`config.mk`:
```
export PLATFORM = ihp-sg13g2
export DESIGN_NAME = four_value_sorter
export DESIGN_NICKNAME = d
export VERILOG_FILES = /design/src/rtl/four_value_sorter.sv
export SDC_FILE = /design/constraint.sdc
export NUM_CORES = 1
export LEC_CHECK = 0
export ABC_AREA = 1
export BUFFER_PORTS_ARGS = -buffer_cell sg13g2_buf_2
export CAP_MARGIN = 30
export CORE_AREA = 20 20 154 124
export CTS_BUF_LIST = sg13g2_buf_2 sg13g2_buf_4 sg13g2_buf_8
export DETAILED_ROUTE_END_ITERATION = 16
export DIE_AREA = 0 0 174 144
export SLEW_MARGIN = 30
export SYNTH_ARGS = -nofsm -noshare
export SYNTH_HDL_FRONTEND = slang
export SYNTH_SLANG_ARGS = --single-unit
```
`constraint.sdc`:
```
create_clock -name clk -period 3.9 [get_ports clk]
set_input_delay 0.195 -clock clk [delete_from_list [all_inputs] [get_ports clk]]
set_output_delay 0.195 -clock clk [all_outputs]
set_load 0.05 [all_outputs]
```
`src/rtl/four_value_sorter.sv`:
```
// Sequential bubble sorter for four 4-bit values.
// One shared magnitude comparator, one compare-swap per clock, early exit.
module mag_cmp4 (
  input  logic [3:0] a,
  input  logic [3:0] b,
  output logic       gt,
  output logic       eq,
  output logic       lt
);
  assign gt = a > b;
  assign eq = a == b;
  assign lt = a < b;
endmodule

module four_value_sorter #(
  parameter bit DESCEND = 1'b0
) (
  input  logic        clk,
  input  logic        rst_n,
  input  logic        start,
  input  logic [15:0] din,
  output logic        busy,
  output logic        done,
  output logic [15:0] dout,
  output logic [2:0]  swap_count
);
  typedef enum logic [1:0] {
    S_IDLE,
    S_SORT,
    S_DONE
  } state_t;

  state_t     state;
  state_t     state_nx;
  logic [3:0] elem [4];
  logic [1:0] pass;
  logic [1:0] j;
  logic [1:0] j_nx;
  logic       flag;
  logic [3:0] op_a;
  logic [3:0] op_b;
  logic       gt;
  logic       eq;
  logic       lt;
  logic       swap;
  logic       last;
  logic       finish;

  assign j_nx = j + 2'd1;
  assign op_a = elem[j];
  assign op_b = elem[j_nx];

  mag_cmp4 u_cmp (
    .a  (op_a),
    .b  (op_b),
    .gt (gt),
    .eq (eq),
    .lt (lt)
  );

  // equal pairs never swap, keeping the sort stable
  assign swap = (state == S_SORT) && !eq && (DESCEND ? lt : gt);
  assign last = (j == (2'd2 - pass));
  assign finish = last && (!(flag || swap) || (pass == 2'd2));

  assign dout = {elem[3], elem[2], elem[1], elem[0]};

  always_comb begin
    state_nx = state;
    unique case (state)
      S_IDLE: if (start) state_nx = S_SORT;
      S_SORT: if (finish) state_nx = S_DONE;
      S_DONE: state_nx = S_IDLE;
      default: state_nx = S_IDLE;
    endcase
  end

  always_ff @(posedge clk or negedge rst_n) begin
    if (!rst_n) begin
      state      <= S_IDLE;
      busy       <= 1'b0;
      done       <= 1'b0;
      swap_count <= '0;
      pass       <= '0;
      j          <= '0;
      flag       <= 1'b0;
      for (int i = 0; i < 4; i++) elem[i] <= '0;
    end else begin
      state <= state_nx;
      busy  <= (state_nx != S_IDLE);
      done  <= (state == S_SORT) && finish;
      unique case (state)
        S_IDLE: begin
          if (start) begin
            for (int i = 0; i < 4; i++) elem[i] <= din[4*i +: 4];
            swap_count <= '0;
            flag       <= 1'b0;
            pass       <= '0;
            j          <= '0;
          end
        end
        S_SORT: begin
          if (swap) begin
            elem[j]    <= op_b;
            elem[j_nx] <= op_a;
            swap_count <= swap_count + 3'd1;
          end
          if (last) begin
            j    <= '0;
            flag <= 1'b0;
            if (!finish) pass <= pass + 2'd1;
          end else begin
            j    <= j_nx;
            flag <= flag || swap;
          end
        end
        default: ;
      endcase
    end
  end
endmodule

```
* Word-level counts from Yosys, hierarchy flattened
Cells that the tools add are included.
Storage, ports and cells: logic and storage cells 76, input port bits 19, output and inout port bits 21, flip-flop bits (word level) 28
Operators by class: order comparisons 5, reduce and logical (&&, ||, !) cells 16, multiplexer cells 30, eq/ne operators 8, bitwise operators 2, add/sub/neg operators 4
Operators by type and width (count):
- bitwise mux 16 bit | 2
- 2-to-1 mux 16 bit | 2
- case mux 16 bit (2 select lines) | 1
- 2-to-1 mux 4 bit | 6
- binary-select mux 4 bit (select 2 bit) | 2
- demux 4 bit (select 2 bit) | 2
- 2-to-1 mux 2 bit | 6
- case mux 2 bit (2 select lines) | 3
- inequality test 2 bit, second input constant | 4
- >= comparator 3 bit, second input constant | 2
- logical AND 1 bit | 6
- < comparator 3 x 1 -> 1 bit, second input constant | 2
- 2-to-1 mux 3 bit | 2
- inverter 2 -> 3 bit | 2
- case mux 3 bit (2 select lines) | 1
- adder 2 x 1 -> 2 bit, second input constant | 2
- == test 4 bit | 1
- > comparator 4 bit | 1
- AND reduction 4 bit | 1
- nonzero test 2 bit | 2
- adder 3 x 1 -> 3 bit, second input constant | 1
- AND reduction 3 bit | 1
- == test 2 x 1 -> 1 bit, second input constant | 1
- == test 2 bit | 1
- 8 further kinds | 11

* Longest topological paths before layout
Gate-level depths: netlist of run 1.
depth after elaboration 16, mapped depth 17, mapped depth without buffers 16

* By module
From an unflattened synthesis of run 1, not the netlist that was laid out.
Unflattened totals: cell total of the unflattened synthesis 245, area, all modules 3158.9 µm²
By module, submodules not included:
- four_value_sorter | sequential area each 1322.7 µm², instances 1, area each 2890.3 µm², cells each 216
- mag_cmp4 | sequential area each 0.0 µm², instances 1, area each 268.5 µm², cells each 29

* Worst setup path after synthesis of run 1
OpenSTA, ideal clock, no wires.
kind register -> register, start register elem, in the netlist dout[3], end register elem, in the netlist dout[2], arrival 1.234 ns, setup time 0.124 ns, setup slack 2.542 ns, stages on the path, launching flop included 10, required time 3.776 ns, clock period less this slack 1.358 ns, path buffers 0, path through dfrbpq_1 nand2b_1 nand2_1 nor2_2 nand2_2 nor2b_1 nor2_2 a21oi_2 a21oi_2 mux2_1
Between the ends: cells in the longest elaborated chain, start to end 9, elaborated cells on any way between the ends 13, those cells by class order compare: 1; eq/ne: 2; mux: 6; reduce/logical: 4
Ends and longest elaborated chain:
- from (decl) | RTL line 35 | logic [3:0] elem [4];
- from (signal, indexed assignment) | RTL line 104 | elem[j] <= op_b;
- from (signal, indexed assignment) | RTL line 105 | elem[j_nx] <= op_a;
- parallel branches: the longest is 6 deep, another holds > comparator 4 bit
- logical AND 1 bit * | RTL line 62 | assign swap = (state == S_SORT) && !eq && (DESCEND ? lt : gt);
- inequality test 2 bit (no line) *
- AND reduction 3 bit (no line) *
Every way passes the cells marked *. The select of a mux whose other input is x is not followed. A chain may end at the register's enable or synchronous reset.

* Worst setup path after layout of run 1
start register j[0], end register elem, in the netlist dout[15]
Between the ends: cells in the longest elaborated chain, start to end 11, elaborated cells on any way between the ends 30, those cells by class add/sub: 1; order compare: 5; eq/ne: 2; mux: 14; bitwise: 2; reduce/logical: 6
Ends and longest elaborated chain:
- from (decl) | RTL line 37 | logic [1:0] j;
- from (signal assigned) | RTL line 113 | j <= j_nx;
- parallel branches: the longest is 11 deep, another holds > comparator 4 bit
Several ways; the timed one is not identified. The select of a mux whose other input is x is not followed.

==> results by group, run 1 <==
Timing
  • Period minus WS final: 2.00 ns
  • Max-fanout violation count: 0
  • Slew @ Worst Pin: 0.428 ns
  • # setup viols final: 0
  • Max-slew violations: 0
  • Final hold violation count: 0
  • Max frequency: roughly 500 MHz
  • Period utilization: 51.3%
  • Slew HR: between 80 and 90%
  • RSZ-0062 raised after global routing: no
  • Clock skew: 0.00567 ns
  • Setup TNS: 0 ns
  • Worst hold margin: 0.202 ns

Synthesis
  • Mapped Area: 3320 um^2
  • Compound-Gate Fraction of Synth Area: 15.3%
  • Simple-gate share of the synthesized area: between 30% and 40%
  • Xor and xnor fraction of the mapped netlist area: 0.875%
  • Mux cell area share after synthesis: 2.19%
  • Register bit total from synthesis: 27
  • Mapped Cells: about 250
  • Syn Nets: 272
  • Netlist cell types: 27
  • Largest family of logic cells by synthesized area: simple AND/OR/NAND/NOR gates
  • Syn Area/Cell: 13.1 um^2
  • Register area share after synthesis: 39.9%
  • Synth warnings: 1

Floorplan
  • Core Area: 13,100 um^2
  • Die height: about 140 um
  • Initial Utilization: between 20% and 30%
  • # rows: 26
  • Chip width: 174 um
  • Die footprint: ~25,000 um^2
  • Tapcell count: 0
  • # IOs: 40

Global routing
  • Largest net degree at the start of global routing: 9
  • Vias in the first global route: 1,888
  • Initial antenna violation count: 0
  • GRT overflow: 0
  • GRT Util Overall: about 4.3%
  • First-pass GRT wire length: 12,300 um

Route
  • Post-Route WL: ~8000 um
  • TritonRoute pass-1 iters: 4
  • Wire per inst: approximately 26 um
  • Routed Metal4 length: 106 um
  • DRC: 0
  • Routed Metal2 length: 3550 um
  • Number of vias per cell: 5.93
  • DR vias: around 1,800
  • Antenna-violating nets left: 0
  • WL Metal3: 4320 um
  • Initial DRC count: 73

Cells and area
  • Fraction of layout cells with a size suffix above 1: about a fifth
  • Antenna fix cells: 0
  • Finished Layout Cells: 304
  • Register area: 1320 um^2
  • NumNets Final: ~320
  • Multi-input gate area: 1740 um^2
  • Syn-to-layout area delta: 12.5%
  • Filler instances: 936
  • Cell area after layout: 3730 um^2

Run
  • Max-Cap Viols: 0

Worst hold path
  • HP Class: input pin to flip-flop
  • HP Start: din[8]
  • Worst Hold End: dout[8]
  • Hold Path Depth: 3

Clock tree
  • Root buffer cell: buf_4
  • CTS Buf Count: 5
  • Number of H-tree levels: 2
  • CTS tree: built
  • Clock tree buffer depth: 2
  • PostCTS Resize Cnt: 0
  • Total setup buffers inserted after CTS: 0
  • Clock latency on the worst-skew pair: 0.20 ns
  • Clock Sinks: 27
  • Post-CTS Hold Buffers: 0
  • Clock transition at path regs: 0.05 ns

Critical path
  • Reg-to-reg critical path startpoint: j[0]
  • Req. time, crit path: ~4.0 ns
  • Crit path DAT: 2.09 ns
  • Worst r2r dst: dout[15]
  • CP Launch Point: j[0]
  • Worst Setup Path Type: flip-flop to flip-flop
  • Reg-to-reg slack, setup: 1.90 ns
  • Startpoint types: flip-flop
  • CP Max Fanout: 8
  • Reg2reg path depth: 13
  • Worst setup EP type: flip-flop

Placed design
  • I/O Buffers: 39
  • DP Wirelength: 6580 um
  • Routability cong.: 0.521
  • Dpl cell area: 3650 um^2
  • Dpl cells: 298

Power
  • Tot Pwr: 1.75 mW
  • Leak Pwr: 594 nW
  • Max VDD drop: 4.03 mV
  • Power per cell area: 468 nW/um^2

Status
  • Outcome: complete, no violations
-- layout make-up --
type,count,area share [%]
Multi-Input combinational cell,196,46.7
Sequential cell,27,35.4
Timing Repair Buffer,53,12.2
Inverter,22,3.60
Clock buffer,5,1.94
Clock inverter,1,0.146
-- cell usage after synthesis --
cell type / n / share of area [%]
a22oi_1: 2 / 0.65
mux2_1: 4 / 2.2
nor2_2: 9 / 3.0
buf_1: 3 / 0.66
nor3_1: 3 / 0.82
nor2_1: 19 / 4.2
o21ai_1: 27 / 7.4
inv_1: 20 / 3.3
dfrbpq_1: 27 / 40
nor4_1: 1 / 0.33
a21oi_2: 2 / 0.88
nand2b_1: 10 / 2.7
and3_1: 1 / 0.38
nand2_2: 7 / 2.3
buf_16: 1 / 1.4
buf_8: 1 / 0.71
inv_2: 1 / 0.22
buf_2: 3 / 0.82
xnor2_1: 2 / 0.88
nand3_1: 20 / 5.5
or2_1: 1 / 0.27
nand2_1: 62 / 14
nor2b_1: 3 / 0.82
nor2b_2: 1 / 0.38
inv_8: 1 / 0.55
a21oi_1: 19 / 5.2
a21o_1: 3 / 1.1
-- critical path, stage by stage, from the launching register on --
cell and delay (ns):
dfrbpq_1 0.26, buf_1 0.21, buf_1 0.19, nor2_2 0.11
nand2b_1 0.05, nand2_1 0.07, nor2_2 0.14, nand2_2 0.08
nor2b_1 0.09, nor2_2 0.08, nand2_2 0.12, o21ai_1 0.31
nand2b_1 0.15, o21ai_1 0.04
-- where the power goes --
group,switching [mW],internal [mW],total [mW]
sequential,0.0731,0.559,0.633
combinational,0.667,0.338,1.00
clock,0.0612,0.0483,0.110
total,0.801,0.946,1.75
-- metrics by stage --
step / util [%] / setup WS, ns
after floorplan: - / 2.54
final: 28.5 / 1.90
after global placement: 27.9 / 2.05
after detailed placement: 27.9 / 1.94
after CTS: 28.5 / 1.92
after global routing: 28.5 / 1.71
-- registers in the layout, summed over array words and instances (netlist names) --
register    count
dout           16
pass            2
state           1
done            1
swap_count      3
j               2
flag            1
busy            1
-- cell families (layout without fill, tap and decap cells) --
logic type      after synthesis  count (layout)
compound gates               53              53
buf+inv                      30              81
mux                           4               4
xor+xnor                      2               2
simple gates                137             137
flops                        27              27
-- how the worst max path moves through the flow --
| stage | to | depth (start not counted) |
|---|---|---|
| after detailed placement | dout[15] | 13 |
| after CTS | dout[15] | 13 |
| final | dout[15] | 13 |
| after floorplan | dout[2] | 9 |
| after global routing | dout[15] | 13 |
| after global placement | dout[15] | 13 |
-- cell usage in the layout (no fill, tap or decap), drive strengths merged --
cell	count
mux2	4
a21o	3
or2	1
dfrbpq	27
a21oi	21
a22oi	2
nand2	69
o21ai	27
nand2b	10
nor4	1
nor2	28
inv	23
nand3	20
nor3	3
buf	58
and3	1
xnor2	2
nor2b	4
-- layer usage --
metal | track usage, % | up-vias | share of wire (%)
Metal5 | 0 | - | 0
Metal4 | 0 | 0 | 1.3
Metal3 | 8.34 | 43 | 54
Metal2 | 8.84 | 810 | 44
Metal1 | - | 949 | -
Note: power is estimated with default switching activity, not from simulation.
==> run 2: changes to the inputs <==
- clock period: 3.9 -> 2 ns (I/O delays scaled with it)
==> run 2 against run 1 <==
Sequential share of layout area decreased by 0.069 points. Clock skew is 0.0028 ns higher. Final cell count rose by 0.33%. Via count is 0.33% higher. Critical path depth decreased by 1. Count of clock-buffer cells in the layout did not move. Maximum frequency grew 18%. Worst hold slack got worse by 0.089 ns. Critical endpoint is now dout[9].
==> results by group, run 2 (synthesis results as in run 1) <==
Status
  • Outcome: complete, no violations

Placed design
  • Placement Setup Slack: 0.329 ns (-1.61 ns)
  • I/O Buffers: 39 (unchanged)
  • DP Wirelength: 6540 um (-0.70%)
  • Routability cong.: 0.518 (-0.44%)

Clock tree
  • Clock tree buffer depth: 2 (unchanged)
  • PostCTS Resize Cnt: 0 (unchanged)
  • Number of H-tree levels: 2 (unchanged)
  • Post-CTS Hold Buffers: 0 (unchanged)
  • Clock latency on the worst-skew pair: 0.20 ns (about the same)
  • CTS Buf Count: 5 (unchanged)
  • Total setup buffers inserted after CTS: 0 (unchanged)
  • Clock transition at path regs: 0.05 ns (about the same)
  • CTS tree: built
  • Root buffer cell: buf_4
  • Clock Sinks: 27 (unchanged)

Floorplan
  • # rows: 26 (unchanged)
  • Chip width: 174 um (unchanged)
  • Tapcell count: 0 (unchanged)
  • # IOs: 40 (unchanged)
  • Core Area: 13,100 um^2 (unchanged)
  • Die footprint: 25,100 um^2 (unchanged)
  • Initial Utilization: 25.3% (unchanged)
  • Die height: 144 um (unchanged)

Timing
  • Slack of the critical path: 0.301 ns (-1.60 ns)
  • Setup TNS: 0 ns (unchanged)
  • Period utilization: 84.9% (+34 points)
  • # setup viols final: 0 (unchanged)
  • Worst hold margin: 0.113 ns (-0.0889 ns)
  • Final hold violation count: 0 (unchanged)
  • Max frequency: 589 MHz (+18%)
  • Slew HR: 83.2% (+0.28 points)
  • Clock skew: 0.00847 ns (+0.00280 ns)
  • Max-slew violations: 0 (unchanged)
  • Slew @ Worst Pin: 0.421 ns (-0.00709 ns)
  • Max-fanout violation count: 0 (unchanged)
  • RSZ-0062 raised after global routing: no
  • Period minus WS final: 1.70 ns (-0.301 ns)

Cells and area
  • Leading cell type in the layout, fill and taps excluded: nand2_1
  • Final core utilization: 28.5% (+0.055 points)
  • NumNets Final: 325 (+0.31%)
  • Multi-input gate area: 1740 um^2 (unchanged)
  • Fraction of layout cells with a size suffix above 1: 21.3% (-0.070 points)
  • Antenna fix cells: 0 (unchanged)
  • Most frequent cells in the layout: nand2_1 (62), buf_2 (39), o21ai_1 (27), dfrbpq_1 (27), inv_1 (21)
  • Register area: 1320 um^2 (unchanged)
  • Largest register FFs: 16 (unchanged)
  • Syn-to-layout area delta: 12.7%
  • Filler instances: 929 (-0.75%)

Critical path
  • Max incr delay on CP: 0.32 ns (about the same)
  • Critical Path Most Common Cell: nand2_1
  • Cells along the critical path: buf_1 -> nor2_2 -> nand2_1 -> nand2_1 -> nor2_1 -> nand2_1 -> nor2b_2 -> nand2_2 -> nand2_2 -> nand2_1 -> o21ai_1 -> o21ai_1
  • Startpoint types: flip-flop
  • Reg-to-reg slack, setup: 0.30 ns (-1.60 ns)
  • CP Max Fanout: 8 (unchanged)
  • Slowest CP cell: dfrbpq_1
  • Worst setup EP type: flip-flop
  • Worst Setup Path Type: flip-flop to flip-flop
  • Crit path DAT: 1.77 ns (-0.32 ns)
  • Req. time, crit path: 2.07 ns (-1.92 ns)

Power
  • Power per cell area: 907 nW/um^2 (+94%)
  • Leak Pwr: 597 nW (+0.42%)
  • Max VDD drop: 13.4 mV (+230%)

Global routing
  • Largest net degree at the start of global routing: 9 (unchanged)
  • GRT overflow: 0 (unchanged)
  • First-pass GRT wire length: 12,300 um (+0.17%)
  • Vias in the first global route: 1,960 (+3.8%)
  • GRT Util Overall: 4.33% (+0.027 points)
  • Initial antenna violation count: 0 (unchanged)

Route
  • Routed Metal4 length: 123 um (+16%)
  • WL Metal3: 4170 um (-3.4%)
  • DRC: 0 (unchanged)
  • TritonRoute pass-1 iters: 4 (unchanged)
  • Number of vias per cell: 5.93 (about the same)
  • Initial DRC count: 89 (+22%)
  • Antenna-violating nets left: 0 (unchanged)
  • Max layer used: Metal5
  • Post-Route WL: 7990 um (+0.18%)
  • Routed Metal2 length: 3650 um (+2.8%)
  • DR vias: 1,808 (+0.33%)
  • Wire per inst: 26.2 um (-0.15%)

Worst hold path
  • HP Class: input pin to flip-flop

Run
  • Max-Cap Viols: 0 (unchanged)
[run 2: cell types whose count changed in the layout (fill, tap and decap cells not counted)]
| cell | before | now |
|---|---|---|
| buf_1 | 14 | 15 |
[run 2: metal layers]
metal | vias to the layer above | GRT usage, %
Metal5 | - | 0.0837
Metal4 | 2 | 0.0178
Metal3 | 34 | 8.19
Metal2 | 821 | 9.03
Metal1 | 951 | -
[run 2: worst max-delay path: cells and delay by family, from the launching register on]
kind,cells,cell delay (ns)
buffers and inverters,1,0.19
flip-flops,1,0.32
AND/OR/NAND/NOR,9,0.69
AO/OA/AOI/OAI,2,0.36
[run 2: path summary, 6_finish.rpt]
check / startpoint / end / cells after the start
max: j[0] / dout[9] / 12
min: din[15] / dout[15] / 3
max reg2reg: j[0] / dout[9] / 12
min reg2reg: state[0] / state[0] / 1
max in group asynchronous: rst_n / dout[6] / 2
min in group asynchronous: rst_n / dout[4] / 1
[run 2: area by class of cell]
type | instances | area share [%]
Inverter | 22 | 3.59
Clock inverter | 1 | 0.146
Multi-Input combinational cell | 196 | 46.6
Timing Repair Buffer | 54 | 12.4
Sequential cell | 27 | 35.4
Clock buffer | 5 | 1.94
[run 2: power breakdown]
| part | switching, mW | internal, mW |
|---|---|---|
| clock | 0.121 | 0.0942 |
| combinational | 1.27 | 0.663 |
| sequential | 0.150 | 1.09 |
| total | 1.54 | 1.85 |
[run 2: metrics by stage]
step | power (mW) | area (um^2) | instances
5_1_grt | 3.63 | 3740 | 305
2_1_floorplan | 2.73 | 3320 | 253
3_5_place_dp | 3.18 | 3660 | 299
6_report | 3.39 | 3740 | 305
4_1_cts | 3.40 | 3740 | 305
3_3_place_gp | 3.16 | 3660 | 299
==> run 3: changes to the inputs <==
- clock period: 2 -> 1.4 ns (I/O delays scaled with it)
==> run 3 against run 2 <==
The flow now finishes with violations (negative setup slack). Register-to-register slack worse by 0.39 ns. Wire length is 9.5% higher. Setup slack worse by 0.39 ns. Count of clock-buffer cells in the layout stayed put. Die area stayed put. Final cell count is 20% higher. Maximum frequency is 14% higher. Sequential share of layout area is 5.1 points lower. Non-clock buffer count is 60 higher. Global-route usage is 0.32 points higher.
==> results by group, run 3 (synthesis results as in run 1) <==
Status
  • Outcome: complete, but fails checks
  • Failing checks: negative setup slack

Clock tree
  • Post-CTS Hold Buffers: 0 (unchanged)
  • CTS tree: built
  • Clock latency on the worst-skew pair: 0.20 ns (about the same)
  • Clock tree buffer depth: 2 (unchanged)
  • CTS Buf Count: 5 (unchanged)
  • Clock transition at path regs: 0.06 ns (about the same)
  • Clock Sinks: 27 (unchanged)
  • Root buffer cell: buf_4
  • Number of H-tree levels: 2 (unchanged)

Critical path
  • Crit path DAT: 1.58 ns (-0.19 ns)
  • CP Max Fanout: 7 (-1)
  • Worst Setup Path Type: flip-flop to flip-flop
  • Slowest CP cell: dfrbpq_2
  • Max incr delay on CP: 0.21 ns (-0.11 ns)
  • Cells along the critical path: buf_8 -> inv_8 -> nor2_2 -> nand2b_1 -> nand2_2 -> nor2_2 -> nand2_2 -> nor2b_2 -> nor2_2 -> nand2_2 -> nand2_2 -> nand2_2 -> nand3_1 -> buf_4 -> nand3_1 -> nand2_2
  • Critical Path Most Common Cell: nand2_2
  • Startpoint types: flip-flop
  • Worst setup EP type: flip-flop
  • Req. time, crit path: 1.49 ns (-0.58 ns)

Cells and area
  • Antenna fix cells: 0 (unchanged)
  • Finished Layout Cells: 365 (+20%)
  • Leading cell type in the layout, fill and taps excluded: buf_1
  • Most frequent cells in the layout: buf_1 (64), nand2_1 (55), buf_2 (41), o21ai_1 (27), dfrbpq_1 (25)
  • Cell area after layout: 4380 um^2 (+17%)
  • NumNets Final: 385 (+18%)
  • Fraction of layout cells with a size suffix above 1: 25.5% (+4.2 points)
  • Largest register FFs: 16 (unchanged)
  • Filler instances: 891 (-4.1%)
  • Syn-to-layout area delta: 32.1%

Timing
  • Period minus WS final: 1.49 ns (-0.207 ns)
  • Max-slew violations: 0 (unchanged)
  • Final hold violation count: 0 (unchanged)
  • Max-fanout violation count: 0 (unchanged)
  • Slew @ Worst Pin: 0.237 ns (-0.184 ns)
  • Period utilization: 107% (+22 points)
  • # setup viols final: 20 (+20)
  • Slack of the critical path: -0.0918 ns (-0.393 ns)
  • RSZ-0062 raised after global routing: yes
  • Max frequency: 670 MHz (+14%)
  • Slew HR: 90.5% (+7.3 points)
  • Clock skew: 0.0105 ns (+0.00206 ns)
  • Worst hold margin: 0.0795 ns (-0.0335 ns)

Route
  • DRC: 0 (unchanged)
  • DR vias: 2,029 (+12%)
  • Number of vias per cell: 5.56 (-6.2%)
  • TritonRoute pass-1 iters: 4 (unchanged)
  • Post-Route WL: 8750 um (+9.5%)
  • Initial DRC count: 95 (+6.7%)
  • Wire per inst: 24.0 um (-8.5%)
  • Antenna-violating nets left: 0 (unchanged)

Placed design
  • DP Wirelength: 6790 um (+3.8%)
  • Dpl cell area: 3970 um^2 (+8.3%)
  • Dpl cells: 337 (+13%)
  • I/O Buffers: 39 (unchanged)
  • Routability cong.: 0.521 (+0.60%)

Floorplan
  • Tapcell count: 0 (unchanged)
  • Core Area: 13,100 um^2 (unchanged)
  • Die footprint: 25,100 um^2 (unchanged)
  • Die height: 144 um (unchanged)
  • # rows: 26 (unchanged)
  • # IOs: 40 (unchanged)
  • Initial Utilization: 25.3% (unchanged)
  • Chip width: 174 um (unchanged)

Worst hold path
  • HP Class: input pin to flip-flop

Global routing
  • Vias in the first global route: 2,131 (+8.7%)
  • GRT overflow: 0 (unchanged)
  • First-pass GRT wire length: 13,300 um (+8.1%)
  • GRT Util Overall: 4.65% (+0.32 points)
  • Largest net degree at the start of global routing: 9 (unchanged)
  • Initial antenna violation count: 0 (unchanged)

Run
  • Max-Cap Viols: 0 (unchanged)
-- run 3: per-layer routing --
layer	track usage (%)	up-vias	wire, um
Metal5	0	-	0
Metal4	0	0	154
Metal1	-	1076	-
Metal2	9.87	916	4120
Metal3	8.78	37	4470
-- run 3: final cells by class --
| type | count | area (um^2) | area share, % |
|---|---|---|---|
| Inverter | 22 | 136 | 3.11 |
| Multi-Input combinational cell | 196 | 1810 | 41.3 |
| Clock buffer | 5 | 72.6 | 1.66 |
| Clock inverter | 1 | 5.44 | 0.124 |
| Timing Repair Buffer | 114 | 1030 | 23.5 |
| Sequential cell | 27 | 1330 | 30.3 |
-- run 3: repair_timing --
action	CTS	global route
setup buffers	15	7
gates resized for setup	7	17
endpoints found under the setup margin	21	24
hold endpoints to repair	0	0
pin swaps	7	9
-- run 3: final timing paths --
path                            startpoint       endpoint  slack, ns  cells past startpoint
worst min-delay path                din[8]        dout[8]       0.08                      3
worst max-delay path                  j[0]        pass[1]      -0.09                     16
worst max register to register        j[0]        pass[1]      -0.09                     16
worst min register to register    state[0]       state[0]       0.30                      1
min in group asynchronous            rst_n       dout[12]       0.13                      1
max in group asynchronous            rst_n  swap_count[0]       0.96                      2
-- run 3: through the flow --
step / util (%) / worst slack (ns) / setup TNS [ns]
global route: 33.4 / -0.193 / -3.35
detailed placement: 30.2 / -0.109 / -1.06
global placement: 30.2 / -0.0577 / -0.398
CTS: 32.0 / -0.0420 / -0.221
finish: 33.4 / -0.0918 / -1.08
floorplan: - / 0.0420 / 0
-- run 3: critical path, delay by kind of cell, from the launching register on --
| kind | cells | cell delay (ns) |
|---|---|---|
| buf+inv | 3 | 0.24 |
| simple gates | 13 | 0.93 |
| flops | 1 | 0.21 |
Power of run 3 is left out: the tool's default activity adds up to more than one toggle a clock period on the data nets, which glitch-free logic cannot reach.
